$ cat src/rtl/apb_cmd_master_if.sv
// Command, response and APB bus bundle for apb_cmd_master.
// master = requester side, slave = sequencer/peripheral side.
interface apb_cmd_master_if #(
  parameter int ADDR_W = 32,
  parameter int DATA_W = 32
);
  logic              cmd_valid_i;
  logic              cmd_ready_o;
  logic [1:0]        cmd_op_i;
  logic [ADDR_W-1:0] cmd_addr_i;
  logic [DATA_W-1:0] cmd_wdata_i;
  logic              rsp_valid_o;
  logic              rsp_ready_i;
  logic [DATA_W-1:0] rsp_rdata_o;
  logic              rsp_err_o;
  logic              rsp_timeout_o;
  logic              psel_o;
  logic              penable_o;
  logic              pwrite_o;
  logic [ADDR_W-1:0] paddr_o;
  logic [DATA_W-1:0] pwdata_o;
  logic              pready_i;
  logic              pslverr_i;
  logic [DATA_W-1:0] prdata_i;

  modport master (
    input  cmd_valid_i, cmd_op_i,
    input  cmd_addr_i, cmd_wdata_i,
    output cmd_ready_o,
    output rsp_valid_o, rsp_rdata_o,
    output rsp_err_o, rsp_timeout_o,
    input  rsp_ready_i,
    output psel_o, penable_o, pwrite_o,
    output paddr_o, pwdata_o,
    input  pready_i, pslverr_i, prdata_i
  );

  modport slave (
    output cmd_valid_i, cmd_op_i,
    output cmd_addr_i, cmd_wdata_i,
    input  cmd_ready_o,
    input  rsp_valid_o, rsp_rdata_o,
    input  rsp_err_o, rsp_timeout_o,
    output rsp_ready_i,
    input  psel_o, penable_o, pwrite_o,
    input  paddr_o, pwdata_o,
    output pready_i, pslverr_i, prdata_i
  );
endinterface

$ cat src/rtl/apb_cmd_master.sv
// APB3 requester: read / write / read-increment-write commands,
// with PSLVERR reporting and a wait-state timeout.
module apb_cmd_master #(
  parameter int ADDR_W  = 32,
  parameter int DATA_W  = 32,
  parameter int TIMEOUT = 16,
  parameter logic [DATA_W-1:0] INC = DATA_W'(1)
) (
  input  logic clk,
  input  logic reset,
  apb_cmd_master_if.master bus
);

  localparam int CW = (TIMEOUT < 1) ? 1 : $clog2(TIMEOUT + 1);

  localparam logic [1:0] OP_RD  = 2'b00;
  localparam logic [1:0] OP_WR  = 2'b01;
  localparam logic [1:0] OP_RMW = 2'b10;
  localparam logic [1:0] OP_RSV = 2'b11;

  typedef enum logic [1:0] {
    S_IDLE,
    S_SETUP,
    S_ACCESS,
    S_RESP
  } state_e;

  state_e            state_q, state_d;
  logic [1:0]        op_q, op_d;
  logic [ADDR_W-1:0] addr_q, addr_d;
  logic [DATA_W-1:0] pwdata_q, pwdata_d;
  logic              pwrite_q, pwrite_d;
  logic [DATA_W-1:0] rdata_q, rdata_d;
  logic              err_q, err_d;
  logic              tmo_q, tmo_d;
  logic              wph_q, wph_d;
  logic [CW-1:0]     wcnt_q, wcnt_d;
  logic              tmo_hit;

  // This stalled cycle is the TIMEOUT-th wait state.
  assign tmo_hit = (TIMEOUT != 0) && !bus.pready_i &&
                   (32'(wcnt_q) + 32'd1 == 32'(TIMEOUT));

  always_ff @(posedge clk) begin
    if (reset) begin
      state_q  <= S_IDLE;
      op_q     <= '0;
      addr_q   <= '0;
      pwdata_q <= '0;
      pwrite_q <= 1'b0;
      rdata_q  <= '0;
      err_q    <= 1'b0;
      tmo_q    <= 1'b0;
      wph_q    <= 1'b0;
      wcnt_q   <= '0;
    end else begin
      state_q  <= state_d;
      op_q     <= op_d;
      addr_q   <= addr_d;
      pwdata_q <= pwdata_d;
      pwrite_q <= pwrite_d;
      rdata_q  <= rdata_d;
      err_q    <= err_d;
      tmo_q    <= tmo_d;
      wph_q    <= wph_d;
      wcnt_q   <= wcnt_d;
    end
  end

  always_comb begin
    state_d  = state_q;
    op_d     = op_q;
    addr_d   = addr_q;
    pwdata_d = pwdata_q;
    pwrite_d = pwrite_q;
    rdata_d  = rdata_q;
    err_d    = err_q;
    tmo_d    = tmo_q;
    wph_d    = wph_q;
    wcnt_d   = wcnt_q;
    unique case (state_q)
      S_IDLE: begin
        if (bus.cmd_valid_i) begin
          op_d    = bus.cmd_op_i;
          rdata_d = '0;
          err_d   = 1'b0;
          tmo_d   = 1'b0;
          wph_d   = 1'b0;
          if (bus.cmd_op_i == OP_RSV) begin
            err_d   = 1'b1;
            state_d = S_RESP;
          end else begin
            addr_d   = bus.cmd_addr_i;
            pwdata_d = bus.cmd_wdata_i;
            pwrite_d = (bus.cmd_op_i == OP_WR);
            state_d  = S_SETUP;
          end
        end
      end
      S_SETUP: begin
        wcnt_d  = '0;
        state_d = S_ACCESS;
      end
      S_ACCESS: begin
        if (bus.pready_i) begin
          if (!wph_q && op_q != OP_WR) begin
            rdata_d = bus.prdata_i;
          end
          if (op_q == OP_RMW && !wph_q && !bus.pslverr_i) begin
            wph_d    = 1'b1;
            pwrite_d = 1'b1;
            pwdata_d = bus.prdata_i + INC;
            state_d  = S_SETUP;
          end else begin
            err_d   = bus.pslverr_i;
            state_d = S_RESP;
          end
        end else if (tmo_hit) begin
          rdata_d = '0;
          err_d   = 1'b1;
          tmo_d   = 1'b1;
          state_d = S_RESP;
        end else begin
          wcnt_d = wcnt_q + CW'(1);
        end
      end
      S_RESP: begin
        if (bus.rsp_ready_i) begin
          state_d = S_IDLE;
        end
      end
      default: state_d = S_IDLE;
    endcase
  end

  always_comb begin
    bus.cmd_ready_o   = (state_q == S_IDLE);
    bus.rsp_valid_o   = (state_q == S_RESP);
    bus.rsp_rdata_o   = rdata_q;
    bus.rsp_err_o     = err_q;
    bus.rsp_timeout_o = tmo_q;
    bus.psel_o        = (state_q == S_SETUP) ||
                        (state_q == S_ACCESS);
    bus.penable_o     = (state_q == S_ACCESS);
    bus.pwrite_o      = pwrite_q;
    bus.paddr_o       = addr_q;
    bus.pwdata_o      = pwdata_q;
  end

endmodule
$ cat src/flat_wrapper.sv
// flat-port wrapper written by rule: the top's interface ports become plain ports
module apb_cmd_master_flat 
#(
  parameter int ADDR_W  = 32,
  parameter int DATA_W  = 32,
  parameter int TIMEOUT = 16,
  parameter logic [DATA_W-1:0] INC = DATA_W'(1)
)
  (clk, reset, bus_cmd_valid_i, bus_cmd_op_i, bus_cmd_addr_i, bus_cmd_wdata_i, bus_cmd_ready_o, bus_rsp_valid_o, bus_rsp_rdata_o, bus_rsp_err_o, bus_rsp_timeout_o, bus_rsp_ready_i, bus_psel_o, bus_penable_o, bus_pwrite_o, bus_paddr_o, bus_pwdata_o, bus_pready_i, bus_pslverr_i, bus_prdata_i);
  apb_cmd_master_if #(.ADDR_W(ADDR_W), .DATA_W(DATA_W)) bus_i ();
  input  logic clk;
  input  logic reset;
  input wire logic [$bits(bus_i.cmd_valid_i)-1:0] bus_cmd_valid_i;
  input wire logic [$bits(bus_i.cmd_op_i)-1:0] bus_cmd_op_i;
  input wire logic [$bits(bus_i.cmd_addr_i)-1:0] bus_cmd_addr_i;
  input wire logic [$bits(bus_i.cmd_wdata_i)-1:0] bus_cmd_wdata_i;
  output wire logic [$bits(bus_i.cmd_ready_o)-1:0] bus_cmd_ready_o;
  output wire logic [$bits(bus_i.rsp_valid_o)-1:0] bus_rsp_valid_o;
  output wire logic [$bits(bus_i.rsp_rdata_o)-1:0] bus_rsp_rdata_o;
  output wire logic [$bits(bus_i.rsp_err_o)-1:0] bus_rsp_err_o;
  output wire logic [$bits(bus_i.rsp_timeout_o)-1:0] bus_rsp_timeout_o;
  input wire logic [$bits(bus_i.rsp_ready_i)-1:0] bus_rsp_ready_i;
  output wire logic [$bits(bus_i.psel_o)-1:0] bus_psel_o;
  output wire logic [$bits(bus_i.penable_o)-1:0] bus_penable_o;
  output wire logic [$bits(bus_i.pwrite_o)-1:0] bus_pwrite_o;
  output wire logic [$bits(bus_i.paddr_o)-1:0] bus_paddr_o;
  output wire logic [$bits(bus_i.pwdata_o)-1:0] bus_pwdata_o;
  input wire logic [$bits(bus_i.pready_i)-1:0] bus_pready_i;
  input wire logic [$bits(bus_i.pslverr_i)-1:0] bus_pslverr_i;
  input wire logic [$bits(bus_i.prdata_i)-1:0] bus_prdata_i;
  assign bus_i.cmd_valid_i = bus_cmd_valid_i;
  assign bus_i.cmd_op_i = bus_cmd_op_i;
  assign bus_i.cmd_addr_i = bus_cmd_addr_i;
  assign bus_i.cmd_wdata_i = bus_cmd_wdata_i;
  assign bus_cmd_ready_o = bus_i.cmd_ready_o;
  assign bus_rsp_valid_o = bus_i.rsp_valid_o;
  assign bus_rsp_rdata_o = bus_i.rsp_rdata_o;
  assign bus_rsp_err_o = bus_i.rsp_err_o;
  assign bus_rsp_timeout_o = bus_i.rsp_timeout_o;
  assign bus_i.rsp_ready_i = bus_rsp_ready_i;
  assign bus_psel_o = bus_i.psel_o;
  assign bus_penable_o = bus_i.penable_o;
  assign bus_pwrite_o = bus_i.pwrite_o;
  assign bus_paddr_o = bus_i.paddr_o;
  assign bus_pwdata_o = bus_i.pwdata_o;
  assign bus_i.pready_i = bus_pready_i;
  assign bus_i.pslverr_i = bus_pslverr_i;
  assign bus_i.prdata_i = bus_prdata_i;
  apb_cmd_master #(.ADDR_W(ADDR_W), .DATA_W(DATA_W), .TIMEOUT(TIMEOUT), .INC(INC)) u_core (.clk(clk), .reset(reset), .bus(bus_i));
endmodule
$ cat config.mk
export PLATFORM = asap7
export DESIGN_NAME = apb_cmd_master_flat
export DESIGN_NICKNAME = d
export VERILOG_FILES = /design/src/rtl/apb_cmd_master_if.sv /design/src/rtl/apb_cmd_master.sv /design/src/flat_wrapper.sv
export SDC_FILE = /design/constraint.sdc
export NUM_CORES = 1
export LEC_CHECK = 0
export BUFFER_PORTS_ARGS = -buffer_cell BUFx2_ASAP7_75t_R
export CAP_MARGIN = 20
export CORE_UTILIZATION = 53
export CORNER = BC
export CTS_CLUSTER_DIAMETER = 50
export DETAILED_ROUTE_END_ITERATION = 10
export PLACE_DENSITY = 0.94
export SYNTH_ARGS = -nofsm -noshare
export SYNTH_HDL_FRONTEND = slang
export SYNTH_SLANG_ARGS = --single-unit
$ cat constraint.sdc
# times in ps, capacitances in fF
create_clock -name clk -period 230 [get_ports clk]
set_clock_uncertainty 10 [all_clocks]
set_input_delay 34.5 -clock clk [delete_from_list [all_inputs] [get_ports clk]]
set_output_delay 34.5 -clock clk [all_outputs]
set_load 3 [all_outputs]
# == Yosys cells after proc, flatten, opt, wreduce, memory -nomap -nowiden ==
# Cells that the tools add are included.
# W data, S select, Z words.
# word_totals
reg_bits,109
out_inout_bits,103
word_cells,88
# op_classes
add_sub_neg,3
n_eq_ne,19
muxes,35
n_bitwise,1
n_reduce_logical,20
# ops
op,count
$mux W32,8
$pmux W32 S2,2
$add A32 B1 Y32 const B,1
$eq A32 B5 Y1 const B,1
$reduce_and A4 Y1,4
$mux W2,6
$mux W1,11
$mux W5,2
$ne A2 B1 Y1 const B,5
$pmux W5 S2,1
$reduce_and A3 Y1,3
$eq A2 B2 Y1 const B,4
$ne A2 B2 Y1 const B,4
$pmux W1 S2,4
$pmux W2 S4,1
$add A5 B1 Y6 const B,1
$add A5 B1 Y5 const B,1
$reduce_and A5 Y1,1
$eq A2 B1 Y1 const B,2
$logic_and A1 B1 Y1,4
$reduce_bool A2 Y1,2
$logic_not A1 Y1,3
$ne A3 B1 Y1 const B,1
$ne A3 B2 Y1 const B,1
5 further kinds,5

# == Depth between registers and ports, before layout ==
# Gate-level depths: netlist of run 1.
# logic_depth
ltp_word,6
ltp_mapped,8
depth_no_buf,6

# == Worst setup path before layout of run 1 ==
# No wires, ideal clock.
# synth_path
path_type,reg-to-reg
start,register u_core.wcnt_q[0]
end,register u_core.rdata_q[10] (netlist: u_core.bus.rsp_rdata_o[10])
t_arrival_ps,178.2
slack_ps,26.8
stages_incl_launch_ff,9
n_path_buf,3
synth_period_minus_slack_ps,203.2
cell_sequence,DFFHQNx1 -> BUFx3 -> OR5x1 -> NOR2x1 -> OA31x2 -> BUFx6f -> BUFx4f -> AND3x1 -> OA21x2
# synth_via
elab_chain_len,5
# synth_rtl
item,line_no,rtl
start: declaration,apb_cmd_master.sv:37,"logic [CW-1:0] wcnt_q, wcnt_d;"
start signal: assignment,apb_cmd_master.sv:66,wcnt_q <= wcnt_d;
$add A5 B1 Y6,apb_cmd_master.sv:42,(32'(wcnt_q) + 32'd1 == 32'(TIMEOUT));
$eq A32 B5 Y1,apb_cmd_master.sv:42,
$logic_and A1 B1 Y1,apb_cmd_master.sv:41,assign tmo_hit = (TIMEOUT != 0) && !bus.pready_i &&
$ne A3 B1 Y1 (no source line),-,
$reduce_and A4 Y1 (no source line),-,
end signal: assignment,apb_cmd_master.sv:62,rdata_q <= rdata_d;
end: declaration,apb_cmd_master.sv:33,"logic [DATA_W-1:0] rdata_q, rdata_d;"
# No other way between the ends.
# A chain may end at the register's enable or synchronous reset.

# == Worst setup path after layout of run 1 ==
# layout_path
start,register u_core.state_q[0]
end,register u_core.pwdata_q[20] (netlist: u_core.bus.pwdata_o[20])
# layout_via
elab_chain_len,3
word_cells_on_any_way,9
# layout_rtl
item,line_no,rtl
start: declaration,apb_cmd_master.sv:28,"state_e state_q, state_d;"
start signal: assignment,apb_cmd_master.sv:57,state_q <= state_d;
$eq A2 B2 Y1 or $logic_not A2 Y1 (tied branches),apb_cmd_master.sv:81,unique case (state_q)
$ne A2 B1 Y1 (no source line) (tied with other cells),-,
$reduce_and A5 Y1 (no source line),-,
end signal: assignment,apb_cmd_master.sv:60,pwdata_q <= pwdata_d;
end: declaration,apb_cmd_master.sv:31,"logic [DATA_W-1:0] pwdata_q, pwdata_d;"
# Several ways; a longest one is shown, not always the timed one.

==> results of run 1 <==
-- stage by stage --
stage                     total power [mW]  cells
after floorplan                      1.229    689
after global placement               1.365    963
after detailed placement             1.370    963
after CTS                            1.851   1046
after global routing                 1.907   1059
final                                1.863   1059
-- routing by layer --
metal / global-route usage [%] / routed length [um] / vias to the layer above
M2: 27.71 / 747 / 3919
M6: 0 / 0 / 0
M4: 4.688 / 348 / 105
M5: 3.649 / 87 / 0
M3: 25.09 / 1093 / 679
M1: - / - / 2903
M7: 0 / 0 / -
-- sequential cells by signal (all words and copies together) (netlist names) --
name and flops:
u_core.bus.pwrite_o 1, u_core.bus.rsp_err_o 1, u_core.bus.pwdata_o 32, u_core.wcnt_q 5, u_core.bus.rsp_timeout_o 1, u_core.bus.rsp_rdata_o 32, u_core.op_q 2, u_core.state_q 2
u_core.bus.paddr_o 32, u_core.wph_q 1
-- how the worst max path moves through the flow --
stage	from	end	slack, ps	depth (start not counted)
6_report	u_core.state_q[0]	u_core.bus.pwdata_o[20]	4	6
5_1_grt	u_core.state_q[0]	u_core.bus.pwdata_o[20]	1	6
4_1_cts	u_core.state_q[0]	bus_psel_o	1	4
3_5_place_dp	bus_pready_i	u_core.bus.rsp_rdata_o[29]	8	7
3_3_place_gp	bus_prdata_i[1]	u_core.bus.pwdata_o[23]	11	6
2_1_floorplan	u_core.wcnt_q[0]	u_core.bus.rsp_rdata_o[10]	27	8
-- cells by family (layout without fill, tap and decap cells) --
kind of cell	after synthesis	count (layout)	synth area share, %
buffers and inverters	169	447	11.18
and+or+nand+nor	189	189	20.85
AOI/OAI and AO/OA	198	198	26.42
DFF	109	109	37.04
xor gates and xnor gates	24	24	4.519
-- cells in the mapped netlist (all sizes together) --
cell type / number
AOI22: 5
OA211: 45
AO22: 1
OR3: 11
NAND3: 2
AOI221: 3
AO221: 7
OR2: 3
NAND2: 25
OA21: 43
AND3: 53
AND5: 11
AO21: 46
OAI21: 5
DFFHQN: 109
OR4: 2
AOI211: 8
OR5: 2
AOI21: 21
AND4: 24
OAI22: 5
AND2: 15
XOR2: 2
AO33: 3
OA31: 1
AO32: 4
INV: 117
NOR2: 41
BUF: 52
XNOR2: 22
OA221: 1
-- power by group --
group          switching [mW]  internal [mW]  total, mW
registers              0.0268          0.792      0.819
logic                   0.306          0.263      0.569
clock network           0.247          0.229      0.476
-- critical path: stages, from the launching register on --
cell	delay (ps)
DFFHQNx2	59
AND3x1	27
BUFx6f	25
AND2x2	36
AO221x1	29
AOI21x1	10
BUFx2	14
-- timing repair --
item / 4_1_cts / 5_1_grt
pin swaps: 0 / 1
hold endpoints to repair: 58 / 8
endpoints found under the setup margin: 2 / 2
resized for setup: 3 / 6
setup buffers: 1 / 5
hold buffers: 66 / 8
-- layout make-up --
type                    count  area [um^2]
clock buffers              13        1.939
clock inverters             3       0.2624
fillers                   705        47.33
inverters                 117        5.190
multi-input cells         411        44.56
flip-flops and latches    109        31.80
well taps                  92        2.683
repair buffers            314        23.85
==> out/metrics.yaml, run 1 <==
outcome:
  status: "complete, no violations"
sta:
  rsz0062_at_grt: "false"
  fin_crit_ps: 226.1
  relSlewSlack_pct: 77.08
  min_period_over_period_pct: 98.32
  hold_violations: 0
  setup_violations: 0
  layout_setup_ws_ps: 3.856
  tightest_slew_ps: 73.33
  final.setup.tns_ps: 0
  fmax_mhz: 4422
  maxSlewViolCount: 0
  holdWs_ps: 2.088
logic_synthesis:
  synth-seq-cells: 109
  ys_top_cells_by_area: "DFFHQNx1 37%, OA211x2 6.1%, INVx1 5.9%, AND3x1 5.2%, OA21x2 5.1%"
  synth.distinct_cells: 41
  synth_nets: 793
  ys_warn_count: 1
  synth.avg_cell_area_um2: 0.1246
  yosysTopAreaCellShare_pct: 37.04
  yosysTopAreaCell: "DFFHQNx1"
  yosysSeqAreaShare_pct: 37.04
  synth_area_um2: 85.82
  synthCells: 689
flow_run:
  maxCapViolCount: 0
cts:
  clk_latency_ps: 50
  numCtsBuffers: 9
  cts-root-buf: "BUFx4"
  clk_path_buf_depth: 2
  cts_tree: "done"
  clkSlewWorstSetupHoldPaths_ps: 22
  clock-sinks: 109
  cts_max_level: 3
detailed_routing:
  routed_wl_um: 2276
  route.detailed.drc: 0
  drt-initial-drc-count: 230
  ant_nets: 0
  num_vias: 7606
  vias_per_cell: 7.182
  wl_per_cell_um: 2.149
  drt-pass1-iter-count: 4
global_route:
  grt_util_all_layers_pct: 12.53
  grt_pass1_wl_um: 3479
  grt_max_degree: 36
  grt_pass1_vias: 7084
  globalRouteOverflowTotal: 0
die:
  die_y_um: 14.72
  fp.coreArea_um2: 157.6
  io_pins: 207
  fp.dieArea_um2: 216.8
  row_count: 46
  start_util_pct: 54.45
  dieWidth_um: 14.72
hold_path:
  min_to: "u_core.bus.pwdata_o[14]"
  min_from: "bus_cmd_wdata_i[14]"
  min_path_type: "primary input to flop"
  whs_path_depth: 4
place:
  io_buffers: 206
  place_congestion: 0.5834
  dp_slack_ps: 8.279
  hpwl_um: 1632
  place_area_um2: 101.9
critical_path:
  reg2reg_depth: 6
  critical_path_class: "flop to flop"
  r2r-start: "u_core.state_q[0]"
  timing.rr.end: "u_core.bus.pwdata_o[20]"
  start_kind: "flop"
  r2r_slack_ps: 4
  required_ps: 263
  cp_max_fo: 35
  end_kind: "flop"
  worstPathArrival_ps: 259
power:
  p_leak_nw: 68.44
  ir_worst_vdd_mv: 5.595
  power.density_mw_per_mm2: 16890
finish:
  layout_commonest_cell: "BUFx2"
  postLayoutCoreUtil_pct: 69.97
  nets: 1066
  design_area_um2: 110.3
  antennaDiodeCount: 0
  area_growth_pct: 28.51
  drive_above_1_share_pct: 49.22
  layout_common_cells: "282 x BUFx2, 113 x INVx1, 108 x DFFHQNx1"
No activity file was read; power rests on OpenSTA's default activity.
==> inputs of run 2 (changes only) <==
GPL_ROUTABILITY_DRIVEN = 0   (was default)
RECOVER_POWER = 100   (was default)
==> run 2 against run 1 <==
Via count up 0.39%. Register-to-register slack about the same. Sequential cell count unchanged. Critical path type unchanged. Critical endpoint is now u_core.bus.rsp_rdata_o[25]. Largest cell class unchanged. Highest routed layer unchanged.
==> out/metrics.yaml, run 2 (synthesized netlist as in run 1, its figures left out) <==
outcome:
  status: "complete, no violations"
global_route:
  grt_pass1_vias: 7084
  globalRouteOverflowTotal: 0
  gr-usage-m3_pct: 25.09
  grt_max_degree: 36
  use_m2_pct: 27.71
  gr-usage-m4_pct: 4.688
  grt_util_all_layers_pct: 12.53
  grt_pass1_wl_um: 3479
  grt_busiest_layer: "M2"
sta:
  layout_setup_ws_ps: 4.331
  relSlewSlack_pct: 75.49
  tightest_slew_ps: 78.45
  final.setup.tns_ps: 0
  rsz0062_at_grt: "false"
  min_period_over_period_pct: 98.12
  fmax_mhz: 4431
  hold_violations: 0
  fin_crit_ps: 225.7
  maxSlewViolCount: 0
  setup_violations: 0
detailed_routing:
  ant_nets: 0
  drt-pass1-iter-count: 4
  wl_per_cell_um: 2.156
  vias_per_cell: 7.211
  drt-initial-drc-count: 255
  routed_wl_um: 2283
  route.detailed.drc: 0
  num_vias: 7636
die:
  fp.coreArea_um2: 157.6
  row_count: 46
  die_y_um: 14.72
  dieWidth_um: 14.72
  start_util_pct: 54.45
  io_pins: 207
  fp.dieArea_um2: 216.8
cts:
  cts-root-buf: "BUFx4"
  cts_tree: "done"
  clock-sinks: 109
  numCtsBuffers: 9
  cts_max_level: 3
  clk_latency_ps: 51
  clkSlewWorstSetupHoldPaths_ps: 24
  clk_path_buf_depth: 2
finish:
  layout_commonest_cell: "BUFx2"
  final_cell_count_no_fill: 1059
  fill_cells: 709
  postLayoutCoreUtil_pct: 69.85
  area_growth_pct: 28.29
  antennaDiodeCount: 0
  drive_above_1_share_pct: 49.22
  nets: 1066
  layout_common_cells: "287 x BUFx2, 113 x INVx1, 108 x DFFHQNx1"
critical_path:
  r2r-start: "u_core.wcnt_q[2]"
  start_kind: "flop"
  r2r_slack_ps: 4
  worstPathArrival_ps: 259
  critical_path_class: "flop to flop"
  startpoint: "u_core.wcnt_q[2]"
  required_ps: 263
  cp_max_fo: 26
  end_kind: "flop"
place:
  hpwl_um: 1632
  dp_slack_ps: 8.279
  io_buffers: 206
  placed_cells: 963
power:
  p_comb_share_pct: 30.4
  p_seq_share_pct: 44.0
  clkPwrFrac_pct: 25.6
  p_sw_share_pct: 31.18
  totalPowerFinal_mw: 1.860
  p_int_mw: 1.280
  ir_worst_vdd_mv: 5.600
  power.density_mw_per_mm2: 16900
  p_sw_uw: 579.9
  p_leak_nw: 68.16
hold_path:
  min_from: "bus_cmd_wdata_i[14]"
  min_path_type: "primary input to flop"
flow_run:
  maxCapViolCount: 0
[run 2: cell types whose count changed in the layout (fill, tap and decap cells not counted)]
cell	delta
BUFx2	+5
BUFx6f	-2
BUFx3	-3
[run 2: layout make-up]
cell class              instances  area [um^2]  area share (%)
flip-flops and latches        109        31.80           28.88
clock inverters                 3       0.2624          0.2384
inverters                     117        5.190           4.715
multi-input cells             411        44.56           40.47
clock buffers                  13        1.939           1.761
repair buffers                314        23.66           21.49
well taps                      92        2.683           2.437
[run 2: repair_timing]
item / in CTS / in global routing
hold buffers: 66 / 8
pin swaps: 0 / 1
endpoints found under the setup margin: 2 / 2
hold endpoints to repair: 58 / 8
setup buffers: 1 / 5
gates resized for setup: 3 / 6
[run 2: worst paths after layout]
| path | to | depth (start not counted) |
|---|---|---|
| setup / recovery | u_core.bus.rsp_rdata_o[25] | 6 |
| hold / removal | u_core.bus.pwdata_o[14] | 4 |
| setup reg to reg | u_core.bus.rsp_rdata_o[25] | 6 |
| hold reg to reg | u_core.bus.pwrite_o | 1 |
[run 2: power groups by stage]
stage | combinational (mW) | sequential [mW] | clock (mW)
2_1_floorplan | 0.387 | 0.842 | 0
5_1_grt | 0.585 | 0.821 | 0.497
3_3_place_gp | 0.519 | 0.846 | 0
4_1_cts | 0.553 | 0.818 | 0.480
6_report | 0.565 | 0.819 | 0.477
3_5_place_dp | 0.524 | 0.847 | 0
[run 2: routing by layer]
metal  wire length, um  part of all wire, %  up-vias
M4                 365                   16      106
M7                   0                    0        -
M1                   -                    -     2903
M2                 732                   32     3896
M3                1098                   48      731
M6                   0                    0        0
M5                  87                  3.8        0
[run 2: per-stage QoR]
| stage | area [um^2] | hold slack [ps] |
|---|---|---|
| finish | 110.1 | 1.832 |
| CTS | 109.1 | 0.001582 |
| global placement | 101.9 | 26.31 |
| detailed placement | 101.9 | 26.31 |
| floorplan | 85.82 | 25.17 |
| global route | 110.1 | 0.04139 |
[run 2: critical path, stage by stage, from the launching register on]
cell	delay, ps
DFFHQNx1	47
OR5x1	38
NOR2x1	13
OA31x2	26
BUFx3	33
AND3x1	24
OA21x2	17
==> inputs of run 3 (changes only) <==
ABC_AREA = 1   (was default)
CORE_UTILIZATION = 55   (was 53)
CTS_CLUSTER_SIZE = 12   (was default)
PLACE_DENSITY = 0.95   (was 0.94)
SKIP_LAST_GASP = 1   (was default)
==> run 3 against run 2 <==
The flow now finishes with violations (negative setup slack). Sequential share of layout area down 3.7 points. Die area up 11%. Total power up 27%. Utilization up 0.95 points. Sequential power up 8.3%. Fmax down 2.1%. Synthesized area up 17%. Worst hold slack better by 0.27 ps. Non-clock buffer count down 3. Clock-buffer cell count down 4. Via count up 15%. Final area up 15%.
==> out/metrics.yaml, run 3 <==
finish:
  area_growth_pct: 25.53
  multi_input_area_um2: 58.32
  drive_above_1_share_pct: 36.20
  postLayoutCoreUtil_pct: 70.80
  layout_common_cells: "263 x BUFx2, 135 x INVx1, 126 x NAND2x1"
  nets: 1240
  ff_latch_area_um2: 31.80
  fill_cells: 818
  layout_commonest_cell: "BUFx2"
  design_area_um2: 126.5
  antennaDiodeCount: 0
critical_path:
  worstPathArrival_ps: 261
  required_ps: 260
  start_kind: "flop"
  end_kind: "flop"
  r2r-start: "u_core.state_q[1]"
  r2r_slack_ps: -0.5
  cp_max_fo: 16
  timing.rr.end: "u_core.bus.pwdata_o[22]"
  critical_path_class: "flop to flop"
  reg2reg_depth: 9
outcome:
  violations: "negative setup slack"
  status: "finished, violations left"
cts:
  clk_latency_ps: 53
  cts_max_level: 3
  clock-sinks: 109
  numCtsBuffers: 9
  cts-root-buf: "BUFx4"
  clk_path_buf_depth: 2
  cts_tree: "done"
  clkSlewWorstSetupHoldPaths_ps: 28
detailed_routing:
  num_vias: 8787
  drt-pass1-iter-count: 4
  wl_m3_um: 1267
  wl_m4_um: 392
  drt-initial-drc-count: 236
  wl_per_cell_um: 2.100
  drt-m2-wl_um: 776
  ant_nets: 0
  routed_wl_um: 2602
  vias_per_cell: 7.092
  route.detailed.drc: 0
logic_synthesis:
  yosysSeqAreaShare_pct: 31.55
  synth_nets: 979
  yosys-top-cells-count: "136 x INVx1, 126 x NAND2x1, 109 x DFFHQNx1"
  synth.avg_cell_area_um2: 0.1151
  ys_warn_count: 1
  synth-seq-cells: 109
  yosysTopAreaCellShare_pct: 31.55
  ys_top_cells_by_area: "DFFHQNx1 32%, NAND2x1 11%, AOI21x1 9.4%, OAI21x1 8.2%, NOR2x1 7.4%"
  synth.most_common_cell: "INVx1"
  async_flop_share_pct: 0
  synth_area_um2: 100.7
  synth_ff_type: "DFFHQNx1"
  synth.distinct_cells: 28
  yosysTopAreaCell: "DFFHQNx1"
  synthCells: 875
place:
  dp_slack_ps: 8.637
  io_buffers: 206
  place_area_um2: 117.7
  hpwl_um: 1850
global_route:
  grt_util_all_layers_pct: 12.85
  grt_pass1_vias: 8513
  globalRouteOverflowTotal: 0
  grt_max_degree: 39
  grt_pass1_wl_um: 4056
hold_path:
  min_to: "u_core.bus.pwdata_o[26]"
  whs_path_depth: 5
  min_from: "bus_cmd_wdata_i[26]"
  min_path_type: "primary input to flop"
sta:
  tightest_slew_ps: 89.01
  hold_violations: 0
  setup_violations: 1
  layout_setup_ws_ps: -0.4800
  min_period_over_period_pct: 100.2
  fin_crit_ps: 230.5
  maxSlewViolCount: 0
  fmax_mhz: 4339
  rsz0062_at_grt: "true"
  relSlewSlack_pct: 72.19
power:
  totalPowerFinal_mw: 2.354
  p_leak_nw: 76.48
  p_comb_share_pct: 43.2
  p_sw_share_pct: 40.80
  ir_worst_vdd_mv: 6.038
  p_sw_uw: 960.4
  p_seq_share_pct: 37.7
  power.density_mw_per_mm2: 18610
  p_int_mw: 1.393
  clkPwrFrac_pct: 19.1
die:
  start_util_pct: 56.40
  fp.dieArea_um2: 241.3
  row_count: 49
  dieWidth_um: 15.53
  fp.coreArea_um2: 178.6
  io_pins: 207
  die_y_um: 15.53
flow_run:
  maxCapViolCount: 0
run 3: through the flow:
stage / TNS, ps / hold WS, ps / instances
after floorplan: 0 / 22.41 / 875
after detailed placement: 0 / 25.15 / 1153
after CTS: 0 / 0.02331 / 1233
after global routing: -4.274 / 0.2556 / 1239
final: -0.4800 / 2.101 / 1239
after global placement: 0 / 23.62 / 1153
run 3: power by group through the flow:
stage	Combinational [mW]	Clock [mW]	Sequential, mW
floorplan	0.713	0	0.909
global placement	0.928	0	0.914
detailed placement	0.937	0	0.916
CTS	0.991	0.447	0.886
global route	1.05	0.468	0.891
finish	1.02	0.449	0.887
run 3: repair_timing:
action,in CTS,in global routing
pin swaps,0,0
setup buffers,5,4
gates cloned,2,1
endpoints found under the setup margin,2,21
gates resized for setup,12,9
hold endpoints to repair,35,1
hold buffers,57,1
run 3: how the worst max path moves through the flow:
| stage | start | endpoint | cells after the start | slack (ps) |
|---|---|---|---|---|
| after floorplan | u_core.state_q[0] | u_core.bus.rsp_rdata_o[21] | 9 | 1 |
| after global placement | u_core.state_q[0] | u_core.bus.rsp_rdata_o[5] | 9 | 14 |
| after detailed placement | u_core.state_q[0] | u_core.bus.rsp_rdata_o[4] | 9 | 9 |
| after CTS | u_core.state_q[0] | bus_psel_o | 6 | 1 |
| after global routing | u_core.state_q[1] | u_core.bus.pwdata_o[22] | 9 | -3 |
| final | u_core.state_q[1] | u_core.bus.pwdata_o[22] | 9 | -0.5 |
run 3: per-layer routing:
layer | global-route usage, % | part of all wire, %
M4 | 4.963 | 15
M6 | 0 | 0
M3 | 26.13 | 49
M7 | 0 | 0
M5 | 5.358 | 6.3
M2 | 26.32 | 30
run 3: cells by family (layout without fill, tap and decap cells):
logic type,count (synthesis),in the layout,share of synthesized area (%)
and+or+nand+nor,332,332,30.95
buffers and inverters,199,465,10.68
AOI/OAI and AO/OA,231,231,26.18
DFF,109,109,31.55
xor gates and xnor gates,4,4,0.6369
run 3: cell type report:
class	instances	area share (%)
multi-input cells	567	46.12
flip-flops and latches	109	25.15
well taps	98	2.260
repair buffers	311	19.56
clock inverters	7	1.372
clock buffers	9	0.7264
inverters	138	4.820
run 3: worst max-delay path, stage by stage (launching register included):
cell	delay [ps]
DFFHQNx2	51
BUFx3	20
BUFx3	16
AND2x2	18
NAND2x1	17
NAND3x2	16
BUFx6f	24
NOR2x1	14
OAI21x1	13
AOI21x1	10
